--- src/rtl/nsa_pkg.sv ---
// Shared types and constants for the nibble-serial adder.
// Latency: none (declarations only).
// Backpressure: not applicable.
package nsa_pkg;

  // Width of one adder step; the datapath is built around a single 4-bit adder.
  localparam int NIB_W = 4;

  // Controller states.
  typedef enum logic [1:0] {
    IDLE = 2'd0,
    RUN  = 2'd1,
    DONE = 2'd2
  } state_t;

  // Ceiling log2, used to size the nibble index counter.
  function automatic int clog2(input int v);
    int r;
    r = 0;
    while ((1 << r) < v) r++;
    return r;
  endfunction

endpackage

--- src/rtl/nsa_nibble_add.sv ---
// Combinational 4-bit carry-chain adder step: a4 + b4 + ci -> {co, s4}.
// Latency: purely combinational, zero cycles.
// Backpressure: none; output follows inputs.
module nsa_nibble_add
  import nsa_pkg::*;
(
  input  logic [NIB_W-1:0] a4,
  input  logic [NIB_W-1:0] b4,
  input  logic             ci,
  output logic [NIB_W-1:0] s4,
  output logic             co
);

  // Widen to 5 bits so the nibble carry-out falls out of the add directly.
  assign {co, s4} = {1'b0, a4} + {1'b0, b4} + {{NIB_W{1'b0}}, ci};

endmodule

--- src/rtl/nibble_serial_adder.sv ---
// Multi-cycle WIDTH-bit adder reusing one 4-bit adder, LSB nibble first; optional subtract via NIBBLE_SERIAL_SUB_EN.
// Latency: done pulses WIDTH/4 edges after the accepting edge; busy high for WIDTH/4 cycles.
// Backpressure: start is only honoured in IDLE/DONE; requests during RUN are dropped, not queued.
module nibble_serial_adder
  import nsa_pkg::*;
#(
  parameter int WIDTH = 16
) (
  input  logic             clk,
  input  logic             rst_n,
  input  logic             start,
  input  logic [WIDTH-1:0] a,
  input  logic [WIDTH-1:0] b,
  input  logic             cin,
`ifdef NIBBLE_SERIAL_SUB_EN
  input  logic             sub,
`endif
  output logic             busy,
  output logic             done,
  output logic [WIDTH-1:0] sum,
  output logic             cout,
  output logic             ovf
);

  localparam int NIBS  = WIDTH / NIB_W;
  localparam int IDX_W = (clog2(NIBS) < 1) ? 1 : clog2(NIBS);
  localparam logic [IDX_W-1:0] LAST_IDX = IDX_W'(NIBS - 1);

  state_t           state;
  logic [IDX_W-1:0] idx;
  logic             carry;
  logic [WIDTH-1:0] a_reg;
  logic [WIDTH-1:0] b_reg;   // holds the effective B (already inverted for subtract)

  logic [WIDTH-1:0] b_in;
  logic             cin_in;
  logic [NIB_W-1:0] a4;
  logic [NIB_W-1:0] b4;
  logic [NIB_W-1:0] s4;
  logic             co;

  // Subtract is folded into the operand capture: a - b = a + ~b + 1.
`ifdef NIBBLE_SERIAL_SUB_EN
  assign b_in   = sub ? ~b : b;
  assign cin_in = sub | cin;
`else
  assign b_in   = b;
  assign cin_in = cin;
`endif

  // Select the operand nibbles addressed by the current step index.
  always_comb begin
    a4 = '0;
    b4 = '0;
    for (int i = 0; i < NIBS; i++) begin
      if (idx == IDX_W'(i)) begin
        a4 = a_reg[i*NIB_W +: NIB_W];
        b4 = b_reg[i*NIB_W +: NIB_W];
      end
    end
  end

  nsa_nibble_add u_nibble_add (
    .a4 (a4),
    .b4 (b4),
    .ci (carry),
    .s4 (s4),
    .co (co)
  );

  // Controller FSM with registered handshake outputs, operand/sum registers and carry chain state.
  always_ff @(posedge clk or negedge rst_n) begin
    if (!rst_n) begin
      state <= IDLE;
      busy  <= 1'b0;
      done  <= 1'b0;
      sum   <= '0;
      cout  <= 1'b0;
      ovf   <= 1'b0;
      idx   <= '0;
      carry <= 1'b0;
      a_reg <= '0;
      b_reg <= '0;
    end else begin
      case (state)
        IDLE, DONE: begin
          // done is a single-cycle pulse; drop it whether or not a new op starts.
          done <= 1'b0;
          if (start) begin
            state <= RUN;
            busy  <= 1'b1;
            a_reg <= a;
            b_reg <= b_in;
            carry <= cin_in;
            idx   <= '0;
            sum   <= '0;
            cout  <= 1'b0;
            ovf   <= 1'b0;
          end else begin
            state <= IDLE;
          end
        end
        RUN: begin
          for (int i = 0; i < NIBS; i++) begin
            if (idx == IDX_W'(i)) sum[i*NIB_W +: NIB_W] <= s4;
          end
          carry <= co;
          idx   <= idx + 1'b1;
          if (idx == LAST_IDX) begin
            state <= DONE;
            busy  <= 1'b0;
            done  <= 1'b1;
            cout  <= co;
            // Overflow: operands share a sign and the result sign differs from it.
            ovf   <= (a_reg[WIDTH-1] == b_reg[WIDTH-1]) && (s4[NIB_W-1] != a_reg[WIDTH-1]);
          end
        end
        default: begin
          state <= IDLE;
          busy  <= 1'b0;
          done  <= 1'b0;
        end
      endcase
    end
  end

endmodule

--- config.mk ---
export PLATFORM = asap7
export DESIGN_NAME = nibble_serial_adder
export DESIGN_NICKNAME = d
export VERILOG_FILES = /design/src/rtl/nsa_pkg.sv /design/src/rtl/nsa_nibble_add.sv /design/src/rtl/nibble_serial_adder.sv
export SDC_FILE = /design/constraint.sdc
export NUM_CORES = 1
export LEC_CHECK = 0
export ABC_AREA = 1
export BUFFER_PORTS_ARGS = -buffer_cell BUFx2_ASAP7_75t_R
export CAP_MARGIN = 0
export CORE_MARGIN = 1
export CORE_UTILIZATION = 53
export CORNER = BC
export CTS_BUF_LIST = BUFx8_ASAP7_75t_R
export DETAILED_ROUTE_END_ITERATION = 16
export GPL_TIMING_DRIVEN = 0
export PLACE_DENSITY = 0.82
export RECOVER_POWER = 100
export SYNTH_ARGS = -nofsm -noshare
export SYNTH_HDL_FRONTEND = slang
export SYNTH_HIERARCHICAL = 1
export SYNTH_MINIMUM_KEEP_SIZE = 0
export SYNTH_SLANG_ARGS = --single-unit
--- constraint.sdc ---
# times in ps, capacitances in fF
create_clock -name clk -period 270 [get_ports clk]
set_input_delay 27 -clock clk [delete_from_list [all_inputs] [get_ports clk]]
set_output_delay 27 -clock clk [all_outputs]
set_load 2 [all_outputs]
==> results.toml, run 1 <==
[power_and_ir_drop]
swShare = 0.451
p_comb_frac = 0.645
vdd_ir_drop_max_mv = 11.2
power_density_nw_per_um2 = 39100
pwr-share-clk = 0.092
power.internal_mw = 1.19
seq_power_share = 0.263
power_mw = 2.16
power.switching_uw = 975
p_leak_nw = 26.8

[layout]
final_cell_mix = "BUFx2 (64), INVx1 (61), DFFASRHQNx1 (56), TIEHIx1 (56), NAND2x1 (40)"
diodes = 0
final_nets = 484
final_common_cell = "BUFx2"
drive_gt1_frac = 0.262
area_growth_pct = 25.6
nFillCells = 449

[timing]
worst_slack_ps = -2.41
final_max_slew_viol_count = 0
rsz0062_at_grt = "yes"
finClkSkew_ps = 2.96
max_freq_mhz = 3670
setup_tns_ps = -6.17
setup_viol = 4
post-route-period-util = 1.01
hold_viol = 0
max_slew_margin = 0.441
worst_pin_slew_ps = 179
layout_min_cycle_time_ps = 272

[synthesis]
yosysUniqueCellTypes = 26
avgSynthCellArea_um2 = 0.140
async_flop_share = 1.00
syn-instance-count = 315
seq_area_frac_synth = 0.482
ys_warn_count = 33
synth-seq-cells = 56
synthesis.area_um2 = 44.0
synth-main-ff-cell = "DFFASRHQNx1"

[worst_hold_path]
hp-class = "in -> reg"
worst_hold_path.endpoint = "carry"
holdPathStages = 3
min-delay-start = "cin"

[cts]
clk_path_buf_depth = 2
insertion_delay_ps = 38
cts_buffers = 5
cts_sinks = 56
cts_hold_buf = 0
clk_pin_slew_ps = 14
htree_num_levels = 2
cts_tree = "built"
root_buffer = "BUFx8"

[critical_path]
reg2reg_depth = 13
path_max_fanout = 5
path_cells = "BUFx6f, INVx4, NOR2x2, AOI22x1, NAND2x1, FAx1, INVx4, FAx1, INVx1, XOR2x2, AND3x4, NAND2x1, OAI21x1"
critPathSlowestCell = "DFFASRHQNx1"
reg2reg_to = "sum[6]"
cp-start-kind = "flip-flop"
crit_type = "reg -> reg"
rrSetupSlack_ps = -2
cp_num_buf_inv = 4
worstReg2RegStart = "idx[1]"
end_kind = "flip-flop"
cp_data_required_time_ps = 295
cp.arrival_ps = 297
slowest_delay_ps = 44
cp_top_family = "simple AND/OR/NAND/NOR gates"

[route]
wl_um = 841
post-route-drc-count = 0
vias = 3088
via_per_inst = 6.02
drtPass1Iterations = 3
wire_per_inst_um = 1.64
drt-initial-drc-count = 44
ant_nets = 0

[flow_run]
drv_cap = 0

[floorplanning]
dieWidth_um = 11.1
row_count = 33
dieHeight_um = 11.1
ioPinCount = 56
coreArea_um2 = 80.8
die_area_um2 = 124
initial_core_util = 0.545

[global_route]
first_global_vias = 2993
grt_pass1_wl_um = 1390
grt_max_degree = 57
grt_use_total = 0.0878
grt.overflow.total = 0

[run_status]
status = "finished, violations left"
violations = "negative setup slack"

[placed_design]
dp_worst_setup_slack_ps = -31.5
portBuffers = 54
globalplace.congestion = 0.569
dp_hpwl_um = 614
-- layer usage --
metal / GRT usage / wire [um] / up-vias
M1: - / - / 1196
M2: 0.189 / 290 / 1658
M3: 0.190 / 442 / 198
M4: 0.0265 / 85 / 36
M5: 0.0204 / 22 / 0
M6: 0 / 0 / 0
M7: 0 / 0 / -
-- worst max-delay path by stage --
stage,start,slack [ps],endpoint,depth (start not counted)
global placement,idx[1],-28,sum[11],13
detailed placement,idx[1],-32,sum[10],12
finish,idx[1],-2,sum[6],13
global route,idx[1],-12,sum[11],14
CTS,idx[0],-0.06,sum[2],13
floorplan,idx[1],-14,sum[11],13
-- what timing repair did --
action | 4_1_cts | 5_1_grt
endpoints found under the setup margin | 15 | 12
gates resized for setup | 3 | 3
endpoints found under the hold margin | 0 | 0
setup buffers | 14 | 2
pin swaps | 9 | 10
-- synthesized netlist by cell type (2+ instances only) --
library cell	count	area, um2
INVx1	59	2.58
DFFASRHQNx1	56	21.2
NAND2x1	43	3.76
AND3x1	37	3.24
AO21x1	35	3.06
AOI22x1	18	2.62
OAI21x1	18	2.10
BUFx2	9	0.656
NOR2x2	5	0.729
AOI21x1	4	0.467
INVx2	4	0.233
NAND2x2	4	0.583
BUFx6f	3	0.437
AND2x2	2	0.175
BUFx3	2	0.175
FAx1	2	0.408
INVx4	2	0.175
NOR2x1	2	0.175
OA21x2	2	0.204
XOR2x1	2	0.350
-- power by group through the flow --
| stage | clock network [mW] | logic (mW) | registers [mW] |
|---|---|---|---|
| after floorplan | 0 | 1.10 | 0.575 |
| after global placement | 0 | 1.25 | 0.580 |
| after detailed placement | 0 | 1.26 | 0.584 |
| after CTS | 0.200 | 1.37 | 0.570 |
| after global routing | 0.207 | 1.46 | 0.576 |
| final | 0.199 | 1.40 | 0.568 |
-- per-stage QoR --
step / instances / utilization / hold slack, ps / instance area (um2)
detailed placement: 490 / 0.652 / 38.2 / 52.7
CTS: 511 / 0.683 / 2.07 / 55.2
floorplan: 370 / - / 10.1 / 46.8
finish: 513 / 0.685 / 3.95 / 55.3
global route: 513 / 0.685 / 3.70 / 55.3
global placement: 490 / 0.652 / 37.9 / 52.7
-- worst register-to-register path: cells and delay by family, from the launching register on --
family	cells	stage delay [ps]
buffers and inverters	4	55
and+or+nand+nor	4	62
DFF	1	44
AOI/OAI and AO/OA	2	22
adders and majority gates	2	51
xor gates and xnor gates	1	27
-- logic make-up (layout without fill, tap and decap cells) --
logic type / Yosys count / count (layout) / synth area share
AND/OR/NAND/NOR: 95 / 95 / 0.202
buffers and inverters: 80 / 157 / 0.0983
AO/OA/AOI/OAI: 77 / 77 / 0.192
flip-flops: 56 / 56 / 0.482
XOR/XNOR: 4 / 4 / 0.0152
adder cells (fa/ha/maj): 2 / 2 / 0.00927
other: 1 / 56 / 0.000993
-- cell type report --
type | count | area (um2) | share of cell area
Tie cell | 56 | 2.45 | 0.0443
Timing Repair Buffer | 70 | 5.51 | 0.0996
Tap cell | 66 | 1.92 | 0.0348
Inverter | 66 | 3.08 | 0.0556
Clock buffer | 6 | 1.05 | 0.0190
Clock inverter | 2 | 0.0875 | 0.00158
Buffer | 13 | 1.11 | 0.0200
Sequential cell | 56 | 21.2 | 0.384
Multi-Input combinational cell | 178 | 18.9 | 0.342
No activity file was read; power rests on OpenSTA's default activity.
==> inputs of run 2 (changes only) <==
--- a/config.mk
+++ b/config.mk
@@ -14,10 +14,9 @@
 export CTS_BUF_LIST = BUFx8_ASAP7_75t_R
 export DETAILED_ROUTE_END_ITERATION = 16
 export GPL_TIMING_DRIVEN = 0
-export PLACE_DENSITY = 0.82
+export PLACE_DENSITY = 0.8
 export RECOVER_POWER = 100
+export SLEW_MARGIN = 0
 export SYNTH_ARGS = -nofsm -noshare
 export SYNTH_HDL_FRONTEND = slang
-export SYNTH_HIERARCHICAL = 1
-export SYNTH_MINIMUM_KEEP_SIZE = 0
 export SYNTH_SLANG_ARGS = --single-unit
==> run 2 against run 1 <==
  * Final cell count increased by 1.9%
  * Global-route usage increased by 0.31 points
  * First-iteration DRC count increased by 11%
  * Largest cell class unchanged
  * Power increased by 1.5%
  * Non-clock buffer count increased by 15
  * Clock power about the same
  * Clock-buffer cell count decreased by 1
  * The flow finishes with violations (negative hold slack, negative setup slack)
  * Final area increased by 0.74%
  * Sequential power increased by 5.1%
  * Register-to-register slack got worse by 2 ps
  * Sequential share of layout area decreased by 0.28 points
  * Setup slack got worse by 1.6 ps
==> results.toml, run 2 <==
[timing]
max_freq_mhz = 3650
hold_viol = 1
max_slew_margin = 0.387
layout_min_cycle_time_ps = 274
setup_tns_ps = -7.86
worst_slack_ps = -4.00
worst_pin_slew_ps = 196
rsz0062_at_grt = "yes"
final_max_slew_viol_count = 0
hold_ws_ps = -0.513
finClkSkew_ps = 3.17
setup_viol = 4
post-route-period-util = 1.01

[floorplanning]
row_count = 33
dieHeight_um = 11.1
dieWidth_um = 11.1
initial_core_util = 0.543
die_area_um2 = 123
coreArea_um2 = 80.8
ioPinCount = 56

[synthesis]
yosysUniqueCellTypes = 30
synthesis.area_um2 = 43.9
synth-seq-cells = 56
synth-main-ff-cell = "DFFASRHQNx1"
yosys.area.top_type = "DFFASRHQNx1"
syn-instance-count = 309
async_flop_share = 1.00
seq_area_frac_synth = 0.484
ys_warn_count = 1
yosysMostFrequentCell = "DFFASRHQNx1"
ys_top_cells_by_count = "DFFASRHQNx1 (56), AO21x1 (52), INVx1 (49)"
netlist_top_cells_area = "DFFASRHQNx1 (48%), AO21x1 (10%), NOR2x1 (7.4%)"
yosysTopAreaCellShare = 0.484
avgSynthCellArea_um2 = 0.142

[placed_design]
dp.cells = 485
portBuffers = 55
globalplace.congestion = 0.535
placed_area_um2 = 52.2
dp_worst_setup_slack_ps = -51.2
dp_hpwl_um = 644

[route]
wire_per_inst_um = 1.67
via_per_inst = 6.02
drtPass1Iterations = 3
drt-initial-drc-count = 49
ant_nets = 0
vias = 3146
post-route-drc-count = 0
wl_um = 874

[layout]
ff_latch_area_um2 = 21.2
nFillCells = 458
multi_input_area_um2 = 19.0
final_cells = 523
final_nets = 494
final_cell_mix = "BUFx2 (84), DFFASRHQNx1 (56), TIEHIx1 (56)"
drive_gt1_frac = 0.278
diodes = 0
finish.instance_area_um2 = 55.7
final_util = 0.690
final_common_cell = "BUFx2"
area_growth_pct = 27.0

[power_and_ir_drop]
p_leak_nw = 25.6
p_comb_frac = 0.637
power_density_nw_per_um2 = 39400
power.internal_mw = 1.18
power_mw = 2.20
pwr-share-clk = 0.090
seq_power_share = 0.272
vdd_ir_drop_max_mv = 11.4
power.switching_mw = 1.01
swShare = 0.462

[critical_path]
end_kind = "flip-flop"
path_max_fanout = 7
cp.arrival_ps = 299
cp-start-kind = "flip-flop"
cp_data_required_time_ps = 295
reg2reg_depth = 13
crit_type = "reg -> reg"

[cts]
clk_pin_slew_ps = 17
insertion_delay_ps = 39
cts_sinks = 56
cts_buffers = 5
htree_num_levels = 2
root_buffer = "BUFx8"
cts_tree = "built"
clk_path_buf_depth = 2

[run_status]
status = "finished, violations left"
violations = "negative hold slack, negative setup slack"

[global_route]
grt_pass1_wl_um = 1440
grt_max_degree = 57
grt_use_total = 0.0909
grt.overflow.total = 0
first_global_vias = 3053

[worst_hold_path]
hp-class = "in -> reg"
holdPathStages = 2

[flow_run]
drv_cap = 0
run 2: changes by cell type after synthesis, moves of 3 or more:
cell	previous run	this run
AND2x2	2	7
AND3x1	37	17
NAND2x1	43	17
INVx1	59	49
AOI21x1	4	13
OAI22x1	0	6
NOR2x1	2	37
INVx2	4	1
OAI21x1	18	22
NOR2x2	5	1
AO21x1	35	52
AOI22x1	18	2
run 2: critical path, stage by stage, from the launching register on:
cell and delay [ps]:
DFFASRHQNx1 44, BUFx12 23, BUFx4f 18, NAND2x2 12, OAI22x1 10, AO221x1 27
FAx1 20, BUFx3 20, FAx1 13, INVx1 14, OAI21x1 7, AO21x2 27
NOR2x1 10, AO21x1 13
run 2: logic make-up (layout without fill, tap and decap cells):
family | after synthesis | in the layout | share of synthesized area
AND/OR/NAND/NOR | 83 | 83 | 0.173
flip-flops | 56 | 56 | 0.484
XOR/XNOR | 2 | 2 | 0.00764
buffers and inverters | 64 | 157 | 0.0857
adder cells (fa/ha/maj) | 2 | 2 | 0.00930
AO/OA/AOI/OAI | 101 | 101 | 0.240
other | 1 | 56 | 0.000996
run 2: what timing repair did:
| item | CTS | global route |
|---|---|---|
| hold buffers | 0 | 18 |
| gates resized for setup | 9 | 0 |
| endpoints found under the hold margin | 0 | 18 |
| endpoints found under the setup margin | 19 | 12 |
| pin swaps | 5 | 5 |
| setup buffers | 14 | 0 |
run 2: layout make-up:
class | count | area share
sequential | 56 | 0.381
multi-input combinational | 188 | 0.342
timing repair buffer | 87 | 0.118
tie | 56 | 0.0439
inverter | 51 | 0.0421
tap | 66 | 0.0345
buffer | 11 | 0.0186
clock buffer | 5 | 0.0157
clock inverter | 3 | 0.00419
run 2: layer usage:
metal,up-vias,routed length (um),global-route usage,part of all wire
M2,1711,316,0.197,0.36
M4,30,77,0.0312,0.088
M6,0,0,0,0
M5,0,24,0.0242,0.027
M1,1226,-,-,-
M7,-,0,0,0
M3,179,457,0.191,0.52
run 2: power groups by stage:
stage                     clock network, mW  registers [mW]  logic, mW
after floorplan                           0           0.592       1.14
after global placement                    0           0.603       1.29
after detailed placement                  0           0.606       1.31
after CTS                             0.199           0.598       1.41
after global routing                  0.207           0.605       1.46
final                                 0.198           0.597       1.40
run 2: worst paths after layout:
check / slack [ps] / from / endpoint
setup / recovery: -4 / idx[0] / sum[2]
hold / removal: -0.5 / b[14] / b_reg[14]
setup reg to reg: -4 / idx[0] / sum[2]
hold reg to reg: 41 / carry / carry
max in group asynchronous: 209 / rst_n / b_reg[10]
min in group asynchronous: 18 / rst_n / a_reg[15]
==> inputs of run 3 (changes only) <==
--- a/config.mk
+++ b/config.mk
@@ -8,13 +8,15 @@
 export ABC_AREA = 1
 export BUFFER_PORTS_ARGS = -buffer_cell BUFx2_ASAP7_75t_R
 export CAP_MARGIN = 0
+export CELL_PAD_IN_SITES_DETAIL_PLACEMENT = 1
+export CELL_PAD_IN_SITES_GLOBAL_PLACEMENT = 1
 export CORE_MARGIN = 1
-export CORE_UTILIZATION = 53
+export CORE_UTILIZATION = 42
 export CORNER = BC
 export CTS_BUF_LIST = BUFx8_ASAP7_75t_R
 export DETAILED_ROUTE_END_ITERATION = 16
 export GPL_TIMING_DRIVEN = 0
-export PLACE_DENSITY = 0.8
+export PLACE_DENSITY_LB_ADDON = 0.1
 export RECOVER_POWER = 100
 export SLEW_MARGIN = 0
 export SYNTH_ARGS = -nofsm -noshare
==> run 3 against run 2 <==
  * Wire length increased by 8.2%
  * Register-to-register slack lost 3 ps
  * Final area up 3.2%
  * Setup slack got worse by 2.5 ps
  * Highest routed layer unchanged
  * Clock power increased by 3%
  * Critical endpoint is now sum[14]
  * Critical path depth rose by 1
  * The flow still finishes with violations (negative hold slack, negative setup slack)
  * Sequential share of layout area down 1.2 points
  * Worst hold slack improved by 0.38 ps
  * Clock-buffer cell count is the same
==> results.toml, run 3 (synthesis results as in run 2) <==
[run_status]
status = "finished, violations left"
violations = "negative hold slack, negative setup slack"

[timing]
worst_slack_ps = -6.54
finClkSkew_ps = 2.60
hold_viol = 1
final_max_slew_viol_count = 0
layout_min_cycle_time_ps = 277
rsz0062_at_grt = "yes"
post-route-period-util = 1.02
max_slew_margin = 0.327
hold_ws_ps = -0.136
max_freq_mhz = 3620
setup_viol = 10
worst_pin_slew_ps = 215

[route]
top_layer = "M5"
wl_um = 946
drtPass1Iterations = 4
vias = 3193
ant_nets = 0
via_per_inst = 5.89
wire_per_inst_um = 1.75
m3_length_um = 493
wl_m4_um = 70
drt-m2-wl_um = 354
drt-initial-drc-count = 102
post-route-drc-count = 0

[global_route]
grt_use_total = 0.0801
grt_max_degree = 57
grt.overflow.total = 0
first_global_vias = 3197
grt_pass1_wl_um = 1550

[placed_design]
placed_area_um2 = 52.4
dp_hpwl_um = 689
dp_worst_setup_slack_ps = -52.6
portBuffers = 55
globalplace.congestion = 0.542

[critical_path]
cp_data_required_time_ps = 295
reg2reg_depth = 14
end_kind = "flip-flop"
path_max_fanout = 6
cp-start-kind = "flip-flop"
cp.arrival_ps = 302
crit_type = "reg -> reg"

[cts]
clk_pin_slew_ps = 17
htree_num_levels = 2
cts_sinks = 56
cts_tree = "built"
root_buffer = "BUFx8"
insertion_delay_ps = 39
clk_path_buf_depth = 2
cts_buffers = 5

[floorplanning]
dieWidth_um = 12.2
initial_core_util = 0.433
die_area_um2 = 149
dieHeight_um = 12.2
row_count = 37
ioPinCount = 56
coreArea_um2 = 101

[power_and_ir_drop]
power_density_nw_per_um2 = 39900
vdd_ir_drop_max_mv = 10.9
power_mw = 2.30
p_leak_nw = 27.1

[layout]
drive_gt1_frac = 0.301
area_growth_pct = 31.0
diodes = 0
final_cell_mix = "BUFx2 (86), DFFASRHQNx1 (56), TIEHIx1 (56)"
final_util = 0.567
final_common_cell = "BUFx2"
finish.instance_area_um2 = 57.5
final_nets = 505

[worst_hold_path]
holdPathStages = 2
hp-class = "in -> reg"

[flow_run]
drv_cap = 0
## run 3: final cells by class
type / count / area [um2]
fill: 771 / 43.9
sequential: 56 / 21.2
multi-input combinational: 188 / 19.1
timing repair buffer: 98 / 7.80
tie: 56 / 2.45
inverter: 51 / 2.39
tap: 74 / 2.16
buffer: 11 / 1.04
clock buffer: 5 / 0.875
clock inverter: 3 / 0.467
## run 3: report_power, final
part | switching [mW] | internal [mW] | total [mW]
Clock | 0.112 | 0.0917 | 0.204
Combinational | 0.839 | 0.658 | 1.50
Sequential | 0.0972 | 0.499 | 0.596
Total | 1.05 | 1.25 | 2.30
## run 3: critical path: stages (launching register included)
cell and delay [ps]:
DFFASRHQNx1 44, BUFx12 24, BUFx12f 15, NAND2x2 11
OAI22x1 9, AO221x1 26, FAx1 17, BUFx3 19
BUFx6f 13, FAx1 12, INVx1 14, OAI21x1 7
AO21x2 27, NOR2x1 9, AO21x1 12
## run 3: metrics by stage
step	std cells	setup TNS [ps]
floorplan	364	-229
global route	542	-110
global placement	493	-584
finish	542	-29.9
CTS	533	-66.3
detailed placement	493	-614
## run 3: final timing paths
path                        start   endpoint  slack [ps]
setup reg to reg           idx[0]    sum[14]          -7
hold reg to reg             carry      carry          41
min in group asynchronous   rst_n   a_reg[6]          13
setup / recovery           idx[0]    sum[14]          -7
max in group asynchronous   rst_n  a_reg[15]         199
hold / removal               a[8]   a_reg[8]        -0.1
## run 3: metal layers
layer,vias to the layer above,global-route usage
M1,1247,-
M7,-,0
M3,127,0.170
M6,0,0
M4,34,0.0251
M2,1785,0.176
M5,0,0.0191
## run 3: what timing repair did
action / CTS / global route
setup buffers: 15 / 7
pin swaps: 11 / 9
resized for setup: 8 / 7
setup endpoints to repair: 19 / 14
cloned: 0 / 0
hold buffers: 18 / 3
endpoints found under the hold margin: 18 / 3
